## src/rtl/watch2count.sv

```systemverilog
// Converts a preset elapsed time given as hr:min:s.ms display fields into the
// raw millisecond count that seeds the stopwatch pulse counter.
module watch2count #(
    parameter int BITS = 26
) (
    input  logic            clk,
    input  logic            reset,
    input  logic            start,
    input  logic [9:0]      ms,
    input  logic [5:0]      s,
    input  logic [5:0]      min,
    input  logic [6:0]      hr,
    output logic            busy,
    output logic            done,
    output logic            err,
    output logic            ovf,
    output logic [BITS-1:0] count
);

    // Largest legal time is 35,999,999 ms, which fits in 26 bits.
    localparam int ACC_W = 26;

    typedef enum logic [1:0] {
        IDLE,
        CHECK,
        MUL_S,
        MUL_MS
    } state_t;

    state_t            state_q, state_d;
    logic [9:0]        ms_q, ms_d;
    logic [5:0]        s_q, s_d;
    logic [5:0]        min_q, min_d;
    logic [6:0]        hr_q, hr_d;
    logic [ACC_W-1:0]  acc_q, acc_d;
    logic              busy_q, busy_d;
    logic              done_q, done_d;
    logic              err_q, err_d;
    logic              ovf_q, ovf_d;
    logic [BITS-1:0]   count_q, count_d;

    logic              fields_ok;
    logic [ACC_W-1:0]  final_acc;
    logic [BITS-1:0]   count_fit;
    logic              acc_ovf;

    function automatic logic [ACC_W-1:0] mul60(input logic [ACC_W-1:0] x);
        return (x << 6) - (x << 2);
    endfunction

    function automatic logic [ACC_W-1:0] mul1000(input logic [ACC_W-1:0] x);
        return (x << 10) - (x << 4) - (x << 3);
    endfunction

    assign fields_ok = (ms_q <= 10'd999) && (s_q <= 6'd59) &&
                       (min_q <= 6'd59) && (hr_q <= 7'd9);

    assign final_acc = mul1000(acc_q) + ACC_W'(ms_q);

    // Fit the 26-bit result into the output width and flag lost high bits.
    generate
        if (BITS < ACC_W) begin : g_narrow
            assign count_fit = final_acc[BITS-1:0];
            assign acc_ovf   = |final_acc[ACC_W-1:BITS];
        end else if (BITS == ACC_W) begin : g_exact
            assign count_fit = final_acc;
            assign acc_ovf   = 1'b0;
        end else begin : g_wide
            assign count_fit = {{(BITS-ACC_W){1'b0}}, final_acc};
            assign acc_ovf   = 1'b0;
        end
    endgenerate

    always_comb begin
        state_d = state_q;
        ms_d    = ms_q;
        s_d     = s_q;
        min_d   = min_q;
        hr_d    = hr_q;
        acc_d   = acc_q;
        busy_d  = busy_q;
        done_d  = 1'b0;
        err_d   = err_q;
        ovf_d   = ovf_q;
        count_d = count_q;

        case (state_q)
            IDLE: begin
                if (start) begin
                    ms_d    = ms;
                    s_d     = s;
                    min_d   = min;
                    hr_d    = hr;
                    err_d   = 1'b0;
                    ovf_d   = 1'b0;
                    busy_d  = 1'b1;
                    state_d = CHECK;
                end
            end
            CHECK: begin
                if (!fields_ok) begin
                    err_d   = 1'b1;
                    done_d  = 1'b1;
                    busy_d  = 1'b0;
                    state_d = IDLE;
                end else begin
                    acc_d   = mul60(ACC_W'(hr_q)) + ACC_W'(min_q);
                    state_d = MUL_S;
                end
            end
            MUL_S: begin
                acc_d   = mul60(acc_q) + ACC_W'(s_q);
                state_d = MUL_MS;
            end
            MUL_MS: begin
                acc_d   = final_acc;
                count_d = count_fit;
                ovf_d   = acc_ovf;
                done_d  = 1'b1;
                busy_d  = 1'b0;
                state_d = IDLE;
            end
            default: begin
                state_d = IDLE;
            end
        endcase
    end

    always_ff @(posedge clk) begin
        if (reset) begin
            state_q <= IDLE;
            ms_q    <= '0;
            s_q     <= '0;
            min_q   <= '0;
            hr_q    <= '0;
            acc_q   <= '0;
            busy_q  <= 1'b0;
            done_q  <= 1'b0;
            err_q   <= 1'b0;
            ovf_q   <= 1'b0;
            count_q <= '0;
        end else begin
            state_q <= state_d;
            ms_q    <= ms_d;
            s_q     <= s_d;
            min_q   <= min_d;
            hr_q    <= hr_d;
            acc_q   <= acc_d;
            busy_q  <= busy_d;
            done_q  <= done_d;
            err_q   <= err_d;
            ovf_q   <= ovf_d;
            count_q <= count_d;
        end
    end

    assign busy  = busy_q;
    assign done  = done_q;
    assign err   = err_q;
    assign ovf   = ovf_q;
    assign count = count_q;

endmodule

```

## config.mk

```make
export PLATFORM = asap7
export DESIGN_NAME = watch2count
export DESIGN_NICKNAME = d
export VERILOG_FILES = /design/src/rtl/watch2count.sv
export SDC_FILE = /design/constraint.sdc
export NUM_CORES = 1
export LEC_CHECK = 0
export BUFFER_PORTS_ARGS = -buffer_cell BUFx2_ASAP7_75t_R
export CAP_MARGIN = 0
export CORE_ASPECT_RATIO = 1.4
export CORE_MARGIN = 1.5
export CORE_UTILIZATION = 32
export CORNER = WC
export CTS_BUF_LIST = BUFx16f_ASAP7_75t_R
export DETAILED_ROUTE_END_ITERATION = 10
export PLACE_DENSITY_LB_ADDON = 0.15
export SLEW_MARGIN = 20
export SYNTH_ARGS = -nofsm -noshare
export SYNTH_HDL_FRONTEND = slang
export SYNTH_SLANG_ARGS = --single-unit
```

## constraint.sdc

```tcl
# times in ps, capacitances in fF
create_clock -name clk -period 1190 [get_ports clk]
set_clock_uncertainty 15 [all_clocks]
set_input_delay 238 -clock clk [delete_from_list [all_inputs] [get_ports clk]]
set_output_delay 238 -clock clk [all_outputs]
set_load 10 [all_outputs]
```

# [Word-level counts from Yosys, hierarchy flattened]
# Index checks and enable logic that the tools add are counted.
[classes] n_addsub=7 n_lt_le_gt_ge=4 eq_ne=6 n_mux=14 n_reduce_logical=13
[op_table] op="case mux 23 bit (3 select lines)" n=1
[op_table] op="subtractor 26 bit" n=2
[op_table] op="adder 26 x 10 -> 26 bit" n=1
[op_table] op="adder 23 x 6 -> 23 bit" n=1
[op_table] op="two-way mux 23 bit" n=1
[op_table] op="subtractor 23 bit" n=1
[op_table] op="adder 14 x 7 -> 15 bit" n=1
[op_table] op="subtractor 13 x 9 -> 14 bit" n=1
[op_table] op="<= comparator 6 bit (second input constant)" n=2
[op_table] op="<= comparator 10 bit (second input constant)" n=1
[op_table] op="case mux 2 bit (4 select lines)" n=1
[op_table] op="<= comparator 7 x 4 -> 1 bit (second input constant)" n=1
[op_table] op="!= test 2 bit (second input constant)" n=3
[op_table] op="case mux 1 bit (2 select lines)" n=3
[op_table] op="AND reduction 2 bit" n=3
[op_table] op="AND reduction 3 bit" n=2
[op_table] op="nonzero test 3 bit" n=2
[op_table] op="two-way mux 1 bit" n=5
[op_table] op="== test 2 bit (second input constant)" n=2
[op_table] op="two-way mux 2 bit" n=2
[op_table] op="nonzero test 2 bit" n=2
[op_table] op="logical AND 1 bit" n=3
[op_table] op="case mux 1 bit (3 select lines)" n=1
[op_table] op="== test 2 x 1 -> 1 bit (second input constant)" n=1
[op_table] op="logical NOT 2 bit" n=1
[totals] ff_bits=84 inputBits=32 wordCells=55

# [Longest topological paths before layout]
# Gate-level depths: netlist of the first run.
[depth] word_depth=6 mapped_depth=15

# [Least setup slack after synthesis of the first run]
# OpenSTA, ideal clock, no wires.
[synth_path] path_kind="register -> register" from="register ms_q[7]" to="register acc_q[19]" arrival_ps=743.9 path_slack_ps=422.8 stages_incl_launch_ff=13 path_buffers=1 synth_period_minus_slack_ps=767.2 cell_sequence="DFFHQNx1 -> INVx1 -> FAx1 -> OA21x2 -> OA211x2 -> OA211x2 -> OR4x1 -> OA211x2 -> OA21x2 -> XNOR2x1 -> AO221x1 -> OA211x2 -> BUFx3"
[synth_via] elab_chain_len=6 word_cells_on_any_way=8
[synth_rtl] element="from (decl)" line="31" source="logic [9:0] ms_q, ms_d;"
[synth_rtl] element="from (signal assigned)" line="144" source="ms_q <= ms_d;"
[synth_rtl] element="branches (longest 6 deep; another with adder 26 x 10 -> 26 bit)"
[synth_rtl] element="to (signal assigned)" line="136" source="acc_q <= '0;"
[synth_rtl] element="to (signal assigned)" line="148" source="acc_q <= acc_d;"
[synth_rtl] element="to (decl)" line="35" source="logic [ACC_W-1:0] acc_q, acc_d;"
# Several ways; the timed one is not identified.
# A chain may end at the register's enable or synchronous reset.

# [Worst setup path after layout of the first run]
[layout_path] from="register acc_q[3]" to="register acc_q[19]"
[layout_via] elab_chain_len=4 word_cells_on_any_way=6
[layout_rtl] element="subtractor 26 bit (2 in a row)" line="52" source="return (x << 10) - (x << 4) - (x << 3);"
[layout_rtl] element="adder 26 x 10 -> 26 bit" line="58" source="assign final_acc = mul1000(acc_q) + ACC_W'(ms_q);"
[layout_rtl] element="case mux 23 bit (3 select lines) (*)" line="87" source="case (state_q)"
# Mark *: on every way between the ends. The rest lies on a longest branch, timed or not.

==> results of run 1 <==
-- sequential cells by signal, indices dropped and copies added, names as in the netlist --
register	flops
hr_q	7
count	26
state_q	2
acc_q	23
done	1
err	1
busy	1
min_q	6
ms_q	10
s_q	6
-- tightest hold or removal path, stage by stage (launching register included) --
cell	delay, ps
DFFHQNx1	70
INVx1	19
OAI21x1	13
AOI21x1	12
-- power breakdown --
group / internal, µW / switching (µW) / leakage [µW]
clock network: 50.7 / 29.7 / 0.0831
logic: 155 / 123 / 1.00
registers: 74.5 / 12.9 / 0.222
-- logic make-up after synthesis --
kind of cell               synth area share [%]
AOI/OAI and AO/OA                         25.10
xor gates and xnor gates                  13.76
adders and majority gates                 9.101
buffers and inverters                     11.11
DFF                                       22.99
other                                   0.04156
and+or+nand+nor                           17.90
-- synthesized netlist by cell type (2+ instances only) --
library cell | instances | share of area [%]
XNOR2x1 | 3 | 0.50
BUFx3 | 4 | 0.33
XOR2x2 | 28 | 4.3
DFFHQNx1 | 83 | 23
AOI211x1 | 10 | 1.7
XNOR2x2 | 59 | 9.0
AND4x1 | 5 | 0.48
BUFx2 | 84 | 5.8
FAx1 | 27 | 5.2
INVx2 | 5 | 0.28
AO32x1 | 6 | 0.66
NOR2x1 | 17 | 1.4
OA211x2 | 80 | 8.9
AND2x2 | 37 | 3.1
BUFx4f | 3 | 0.33
OAI21x1 | 6 | 0.66
AO21x1 | 29 | 2.4
OA222x2 | 3 | 0.50
NAND2x1 | 84 | 7.0
BUFx6f | 8 | 1.1
INVx1 | 78 | 3.2
AOI22x1 | 2 | 0.28
OA22x2 | 2 | 0.28
OR3x1 | 15 | 1.2
AO22x1 | 8 | 1.0
OR2x2 | 26 | 2.2
OA31x2 | 7 | 1.5
AOI21x1 | 10 | 1.1
OA21x2 | 43 | 4.2
OR4x1 | 7 | 0.68
AND3x1 | 18 | 1.5
MAJx2 | 31 | 3.9
AO221x1 | 7 | 0.97
-- layout by cell type (no fill, tap or decap), drive strengths merged, types with 8 or more instances in the layout --
cell / count
OR2: 26
MAJ: 31
AND2: 37
XNOR2: 62
AOI21: 10
AO22: 8
BUF: 80
AO21: 29
OA211: 80
DFFHQN: 83
AOI211: 10
OR3: 15
NAND2: 84
XOR2: 28
FA: 27
AND3: 19
NOR2: 17
INV: 88
OA21: 43
-- routing by layer --
metal / up-vias / wire length, µm / part of all wire, % / global-route usage, %
M6: 0 / 0 / 0 / 0
M3: 226 / 1493 / 58 / 16.76
M2: 4063 / 913 / 36 / 13.07
M7: - / 0 / 0 / 0
M5: 0 / 43 / 1.7 / 1.493
M1: 2724 / - / - / -
M4: 36 / 117 / 4.6 / 1.491
-- worst paths after layout --
path                                from        end  slack (ps)  depth (start not counted)
worst max-delay path            acc_q[3]  acc_q[19]         312                         10
worst min-delay path                busy       busy          81                          3
worst max register to register  acc_q[3]  acc_q[19]         312                         10
worst min register to register      busy       busy          81                          3
-- layout make-up --
cell class              count  area (µm²)
inverters                  83       3.718
tie cells                   1     0.04374
well taps                 158       4.607
clock buffers              11       3.528
clock inverters             5      0.3645
fillers                  1592       214.7
repair buffers             69       5.497
multi-input cells         579       69.31
flip-flops and latches     83       24.20
-- stage by stage --
step                area [µm²]  cells  worst slack, ps
global route             111.3    989            289.2
global placement         106.8    971            321.0
detailed placement       107.4    973            320.1
finish                   111.3    989            312.4
floorplan                105.3    845            422.8
CTS                      111.3    989            314.3
==> impl_metrics.env, run 1 <==
export IMPL_track_usage_pct=6.876
export IMPL_power_total_uw=447.8
export IMPL_end_kind="flip-flop"
export IMPL_grt_start_max_net_pins=40
export IMPL_critical_path_max_fanout=12
export IMPL_crit_buf_inv=0
export IMPL_cts_root_buf="BUFx16f"
export IMPL_synthesis_yosys_warnings=1
export IMPL_numPortBuffers=60
export IMPL_cts_max_level=3
export IMPL_clk_latency_ps=68
export IMPL_overflow=0
export IMPL_setup_tns_final_ps=0
export IMPL_critical_path_top_delay_family="compound AO/OA/AOI/OAI gates"
export IMPL_boundaryPins=62
export IMPL_utilization_pct=34.14
export IMPL_cts_hold_fix_buffers=0
export IMPL_leakage_uw=1.308
export IMPL_clock_sinks=83
export IMPL_worst_setup_path_type="flip-flop to flip-flop"
export IMPL_power_density_nw_per_um2=4024
export IMPL_place_congestion=0.5573
export IMPL_cts_post_setup_buffers_inserted=0
export IMPL_first_iter_violations=153
export IMPL_area_growth_synth_to_final_pct=5.721
export IMPL_syn_instance_count=845
export IMPL_postSynthAreaPerCell_um2=0.1246
export IMPL_final_min_period_over_clock_period_pct=73.75
export IMPL_timing_critical_path_slowest_stage_cell="FAx1"
export IMPL_clock_transition_time_at_the_flip_flop_clock_pins_of_the_worst_setup_and_hold_paths_ps=18
export IMPL_slowest_delay_ps=212
export IMPL_insertedDiodeCount=0
export IMPL_num_nets_final=885
export IMPL_drtPass1Iterations=4
export IMPL_timing_critical_path_cells="FAx1, OA21x2, OA211x2, OA211x2, OR4x1, OA211x2, OA21x2, XNOR2x1, AO221x1, OA211x2"
export IMPL_cp_common_cell="OA211x2"
export IMPL_via_per_inst=7.127
export IMPL_highest_clock_rate_ghz=1.139
export IMPL_final_setup_viol_count=0
export IMPL_floorplan_initialDensity_pct=32.29
export IMPL_post_cts_resized_instances=0
export IMPL_share_of_flip_flops_with_an_asynchronous_set_or_reset_after_synthesis_pct=0
export IMPL_via_count_of_the_first_global_routing_pass=6601
export IMPL_finalCriticalPeriod_ps=877.6
export IMPL_yosysSeqAreaShare_pct=22.99
export IMPL_placeableCoreArea_um2=326.0
export IMPL_drt_drc_violations_left=0
export IMPL_holdCritPathClass="flip-flop to flip-flop"
export IMPL_rsz0062_at_grt="no"
export IMPL_global_route_wire_length_before_repair_mm=3.802
export IMPL_dpl_hpwl_mm=2.046
export IMPL_final_antenna_net_count=0
export IMPL_hold_slack_ps=80.70
export IMPL_max_slew_margin_pct=32.00
export IMPL_vias=7049
export IMPL_synthesis_area_um2=105.3
export IMPL_timing_max_cap_violations=0
export IMPL_route_detailed_wl_per_inst_um=2.596
export IMPL_tritoncts_clock_tree="built"
export IMPL_drt_total_wl_mm=2.567
export IMPL_run_status="completed"
export IMPL_cts_buffers_inserted=9
export IMPL_leading_register_cell_type_out_of_synthesis="DFFHQNx1"
export IMPL_worst_endpoint_required_ps=1233
export IMPL_power_ir_vdd_worst_uv=1394
export IMPL_dieWidth_um=18.33
export IMPL_synthDistinctLibCells=43
export IMPL_worst_margin_slew_ps=217.6
export IMPL_timing_critical_path_arrival_ps=920
export IMPL_cts_path_max_buffers=2
export IMPL_final_max_slew_violation_count=0
export IMPL_report_final_hold_viol_count=0
export IMPL_mappedNetlistNets=904
export IMPL_ys_ff_latch=83
export IMPL_drive_gt1_share_pct=49.46
export IMPL_num_rows=79
export IMPL_fp_dieArea_um2=448.2
export IMPL_critical_path_launch_point_type="flip-flop"
export IMPL_die_y_um=24.46
No activity file was read; power rests on OpenSTA's default activity.
==> run 2: changes to the inputs <==
- clock period: 1190 -> 775 ps (I/O delays scaled with it)
==> run 2 against run 1 <==
  * Critical path depth grew 1
  * Sequential share of layout area decreased by 0.90 points
  * Clock power increased by 56%
  * Total power increased by 58%
  * Global-route usage up 0.13 points
  * Die area is the same
  * Utilization increased by 1.5 points
  * Highest routed layer unchanged
  * Worst hold slack gained 0.13 ps
  * Sequential cell count unchanged
  * Cell count up 5.7%
  * Combinational power grew 61%
==> impl_metrics.env, run 2 (same netlist as run 1, synthesis figures left out) <==
export IMPL_drt_drc_violations_left=0
export IMPL_cts_path_max_buffers=2
export IMPL_track_usage_pct=7.003
export IMPL_worst_endpoint_required_ps=819
export IMPL_end_kind="flip-flop"
export IMPL_dpl_hpwl_mm=2.104
export IMPL_boundaryPins=62
export IMPL_hold_slack_ps=80.84
export IMPL_numPortBuffers=60
export IMPL_fp_dieArea_um2=448.2
export IMPL_power_total_uw=705.5
export IMPL_drt_total_wl_mm=2.613
export IMPL_insertedDiodeCount=0
export IMPL_highest_clock_rate_ghz=1.328
export IMPL_finalCriticalPeriod_ps=752.8
export IMPL_first_iter_violations=109
export IMPL_cts_root_buf="BUFx16f"
export IMPL_layout_common_cells="115 x BUFx2, 84 x NAND2x1, 83 x DFFHQNx1"
export IMPL_grt_start_max_net_pins=60
export IMPL_cts_buffers_inserted=9
export IMPL_final_setup_viol_count=0
export IMPL_timing_max_cap_violations=0
export IMPL_critical_path_max_fanout=4
export IMPL_cts_hold_fix_buffers=0
export IMPL_route_detailed_wl_per_inst_um=2.500
export IMPL_min_delay_start="busy"
export IMPL_reg2reg_depth=11
export IMPL_via_per_inst=7.003
export IMPL_drtPass1Iterations=4
export IMPL_reg2reg_slack_ps=22
export IMPL_layout_cells_non_filler=1045
export IMPL_mostFrequentLayoutCell="BUFx2"
export IMPL_reg2reg_to="acc_q[19]"
export IMPL_worst_margin_slew_ps=201.5
export IMPL_num_rows=79
export IMPL_placedCellCount=1019
export IMPL_dieWidth_um=18.33
export IMPL_detailed_place_area_um2=110.5
export IMPL_area_growth_synth_to_final_pct=10.31
export IMPL_final_antenna_net_count=0
export IMPL_utilization_pct=35.62
export IMPL_ff_latch_area_um2=24.20
export IMPL_leakage_uw=1.381
export IMPL_whs_endpoint="busy"
export IMPL_final_min_period_over_clock_period_pct=97.13
export IMPL_overflow=0
export IMPL_floorplan_initialDensity_pct=32.29
export IMPL_worstSetupStartpoint="acc_q[1]"
export IMPL_vias=7318
export IMPL_power_ir_vdd_worst_uv=2563
export IMPL_drive_gt1_share_pct=52.76
export IMPL_power_density_nw_per_um2=6077
export IMPL_fill_cells=1633
export IMPL_largest_register_ffs=26
export IMPL_rsz0062_at_grt="no"
export IMPL_holdPathStages=3
export IMPL_global_route_wire_length_before_repair_mm=3.915
export IMPL_timing_critical_path_arrival_ps=796
export IMPL_clock_transition_time_at_the_flip_flop_clock_pins_of_the_worst_setup_and_hold_paths_ps=20
export IMPL_critical_path_launch_point_type="flip-flop"
export IMPL_num_nets_final=941
export IMPL_die_y_um=24.46
export IMPL_tritoncts_clock_tree="built"
export IMPL_worst_setup_path_type="flip-flop to flip-flop"
export IMPL_rr_startpoint="acc_q[1]"
export IMPL_cts_max_level=3
export IMPL_report_final_hold_viol_count=0
export IMPL_place_congestion=0.5603
export IMPL_holdCritPathClass="flip-flop to flip-flop"
export IMPL_finalInstanceArea_um2=116.1
export IMPL_final_max_slew_violation_count=0
export IMPL_via_count_of_the_first_global_routing_pass=6912
export IMPL_run_status="completed"
export IMPL_clk_latency_ps=70
export IMPL_clock_sinks=83
export IMPL_placeableCoreArea_um2=326.0
export IMPL_max_slew_margin_pct=37.04
export IMPL_multi_input_comb_area_um2=69.31
==> run 2: metal layers <==
layer | part of all wire [%] | vias up | wire, µm | GRT usage, %
M5 | 2.1 | 0 | 54 | 1.484
M6 | 0 | 0 | 0 | 0
M2 | 35 | 4222 | 922 | 13.05
M4 | 4.3 | 38 | 113 | 1.585
M7 | 0 | - | 0 | 0
M3 | 58 | 219 | 1523 | 17.27
M1 | - | 2839 | - | -
==> run 2: area by class of cell <==
type | instances | share of cell area [%]
Multi-Input combinational cell | 579 | 59.70
Timing Repair Buffer | 125 | 8.150
Clock inverter | 6 | 1.331
Sequential cell | 83 | 20.85
Tie cell | 1 | 0.03767
Tap cell | 158 | 3.968
Inverter | 83 | 3.202
Clock buffer | 10 | 2.763
==> run 2: where the power goes <==
part           leakage [µW]  switching [µW]  internal (µW)  total [µW]
combinational          1.08             201            250         452
clock                0.0837            51.2           74.4         126
sequential            0.222            13.0            114         127
==> run 2: worst max-delay path: stages, from the launching register on <==
cell	delay, ps
DFFHQNx1	110
FAx1	131
BUFx2	49
OR2x2	37
MAJx2	47
OA211x2	56
OR4x1	67
OA211x2	55
OA21x2	41
XNOR2x1	33
AO221x1	47
OA211x2	53
==> run 2: what timing repair did <==
item	CTS	global route
endpoints found under the setup margin	2	7
gates cloned	0	0
setup buffers	2	8
resized for setup	0	1
hold endpoints to repair	0	0
pin swaps	1	4
==> run 2: per-stage QoR <==
step / worst slack, ps / TNS (ps)
final: 22.24 / 0
after global routing: 0.3808 / 0
after CTS: 3.935 / 0
after detailed placement: -0.6444 / -0.6444
after global placement: 1.706 / 0
after floorplan: 7.818 / 0
==> run 2: worst max path at each step <==
stage                endpoint  slack, ps  cells after the start
global placement    count[25]          2                     11
floorplan           acc_q[19]          8                     12
detailed placement  count[25]       -0.6                     11
CTS                 acc_q[19]          4                     11
global route        acc_q[19]        0.4                     11
finish              acc_q[19]         22                     11
==> run 3: changes to the inputs <==
- CAP_MARGIN: 0 -> not set
- RECOVER_POWER: not set -> 100
- clock period: 775 -> 620 ps (I/O delays scaled with it)
==> run 3 against run 2 <==
  * The run now ends with max-slew violations, negative setup slack unresolved
  * Register-to-register slack got worse by 130 ps
  * Non-clock buffer count increased by 126
  * Count of clock-buffer cells in the layout stayed put
  * Critical path depth is 1 higher
  * Total power grew 38%
  * Sequential power increased by 21%
  * Via count rose by 6.3%
  * Worst hold slack worse by 0.29 ps
  * Utilization grew 2.9 points
  * Worst setup slack worse by 130 ps
  * Critical path type unchanged
  * Largest power group unchanged
  * Highest routed layer unchanged
==> impl_metrics.env, run 3 (same netlist as run 1, synthesis figures left out) <==
export IMPL_run_status="finished, violations left"
export IMPL_critical_path_launch_point_type="flip-flop"
export IMPL_max_slew_margin_pct=-20.03
export IMPL_cts_buffers_inserted=9
export IMPL_finalWorstSetupSlack_ps=-109.0
export IMPL_failed_checks="max-slew violations, negative setup slack"
export IMPL_report_final_hold_viol_count=0
export IMPL_reg2reg_to="acc_q[19]"
export IMPL_via_count_of_the_first_global_routing_pass=7393
export IMPL_cts_path_max_buffers=2
export IMPL_final_max_slew_violation_count=60
export IMPL_worst_endpoint_required_ps=664
export IMPL_highest_clock_rate_ghz=1.372
export IMPL_first_iter_violations=162
export IMPL_area_growth_synth_to_final_pct=19.38
export IMPL_placeableCoreArea_um2=326.0
export IMPL_cp_common_cell="OA211x2"
export IMPL_drive_gt1_share_pct=58.93
export IMPL_power_density_nw_per_um2=7727
export IMPL_power_total_uw=970.9
export IMPL_reg2reg_slack_ps=-109
export IMPL_tritoncts_clock_tree="built"
export IMPL_m2_usage_pct=13.17
export IMPL_cts_root_buf="BUFx16f"
export IMPL_holdPathStages=3
export IMPL_critical_path_max_fanout=4
export IMPL_die_y_um=24.46
export IMPL_clk_latency_ps=70
export IMPL_setup_tns_final_ps=-2169
export IMPL_holdCritPathClass="flip-flop to flip-flop"
export IMPL_rsz0062_at_grt="yes"
export IMPL_reg2reg_depth=12
export IMPL_use_m4_pct=1.782
export IMPL_timing_critical_path_arrival_ps=773
export IMPL_m3_usage_pct=18.42
export IMPL_fp_dieArea_um2=448.2
export IMPL_cts_max_level=3
export IMPL_grt_busiest_layer="M3"
export IMPL_num_rows=79
export IMPL_worst_margin_slew_ps=384.1
export IMPL_final_min_period_over_clock_period_pct=117.6
export IMPL_finalCriticalPeriod_ps=729.0
export IMPL_boundaryPins=62
export IMPL_cts_hold_fix_buffers=0
export IMPL_overflow=0
export IMPL_mostFrequentLayoutCell="BUFx2"
export IMPL_worst_setup_path_type="flip-flop to flip-flop"
export IMPL_leakage_uw=1.559
export IMPL_clock_sinks=83
export IMPL_largest_register_ffs=26
export IMPL_drtPass1Iterations=4
export IMPL_final_antenna_net_count=0
export IMPL_detailed_place_area_um2=119.2
export IMPL_via_per_inst=6.643
export IMPL_finalInstanceArea_um2=125.7
export IMPL_numPortBuffers=60
export IMPL_num_nets_final=1067
export IMPL_timing_critical_path_slowest_stage_cell="FAx1"
export IMPL_track_usage_pct=7.320
export IMPL_place_congestion=0.5631
export IMPL_drt_total_wl_mm=2.732
export IMPL_slowest_delay_ps=95
export IMPL_layout_common_cells="206 x BUFx2, 83 x NAND2x1, 83 x DFFHQNx1"
export IMPL_dieWidth_um=18.33
export IMPL_min_delay_start="busy"
export IMPL_power_ir_vdd_worst_uv=2747
export IMPL_vias=7779
export IMPL_whs_endpoint="busy"
export IMPL_timing_max_cap_violations=0
export IMPL_global_route_wire_length_before_repair_mm=4.035
export IMPL_timing_critical_path_cells="BUFx3, FAx1, BUFx3, OA21x2, OA211x2, OA211x2, OR4x1, OA211x2, OA21x2, XNOR2x1, AO221x1, OA211x2"
export IMPL_drt_drc_violations_left=0
export IMPL_final_setup_viol_count=33
export IMPL_route_detailed_wl_per_inst_um=2.333
export IMPL_floorplan_initialDensity_pct=32.29
export IMPL_fill_cells=1755
export IMPL_insertedDiodeCount=0
export IMPL_clock_transition_time_at_the_flip_flop_clock_pins_of_the_worst_setup_and_hold_paths_ps=18
export IMPL_grt_start_max_net_pins=60
export IMPL_end_kind="flip-flop"
export IMPL_dpl_hpwl_mm=2.229
export IMPL_rr_startpoint="acc_q[4]"
-- run 3: changes by cell type in the layout (fill, tap and decap cells not counted), moves of 2 or more --
cell,before,now
BUFx2,115,206
INVx3,0,2
BUFx6f,3,7
BUFx3,6,37
INVx1,77,75
-- run 3: power breakdown --
part           switching (µW)  internal [µW]
combinational             280            385
sequential               11.0            143
clock                    59.0           90.6
-- run 3: stage by stage --
stage / setup slack, ps / utilization (%) / hold slack (ps) / cells
finish: -109.0 / 38.55 / 80.55 / 1171
global route: -130.8 / 38.55 / 85.87 / 1171
CTS: -107.1 / 38.45 / 81.21 / 1168
detailed placement: -123.5 / 36.57 / 80.30 / 1133
global placement: -117.5 / 36.57 / 81.53 / 1133
floorplan: -134.5 / - / 79.89 / 845
-- run 3: repair_timing --
action	4_1_cts	5_1_grt
gates resized for setup	14	9
setup buffers	19	5
endpoints found under the setup margin	32	35
pin swaps	33	25
-- run 3: metal layers --
layer / wire length [µm] / up-vias
M2: 928 / 4420
M5: 42 / 0
M6: 0 / 0
M1: - / 3088
M3: 1622 / 237
M7: 0 / -
M4: 137 / 34
-- run 3: how the worst max path moves through the flow --
stage | from | to | slack (ps) | cells after the start
after detailed placement | acc_q[4] | acc_q[19] | -123 | 13
after CTS | acc_q[1] | acc_q[19] | -107 | 12
after global placement | acc_q[4] | count[25] | -118 | 13
after floorplan | ms_q[7] | acc_q[19] | -134 | 12
final | acc_q[4] | acc_q[19] | -109 | 12
after global routing | acc_q[1] | acc_q[19] | -131 | 12
-- run 3: critical path, delay by kind of cell (launching register included) --
| kind | cells | cell delay (ps) |
|---|---|---|
| DFF | 1 | 81 |
| buffers and inverters | 2 | 81 |
| and+or+nand+nor | 1 | 69 |
| AOI/OAI and AO/OA | 7 | 345 |
| adders and majority gates | 1 | 95 |
| xor gates and xnor gates | 1 | 32 |
-- run 3: cell type report --
class                           count  area [µm²]  share of cell area, %
Clock buffer                       10       3.208                  2.553
Clock inverter                      6      0.9623                 0.7658
Inverter                           83       3.805                  3.029
Multi-Input combinational cell    579       69.43                  55.26
Sequential cell                    83       24.20                  19.26
Tap cell                          158       4.607                  3.667
Tie cell                            1     0.04374                0.03481
Timing Repair Buffer              251       19.39                  15.43
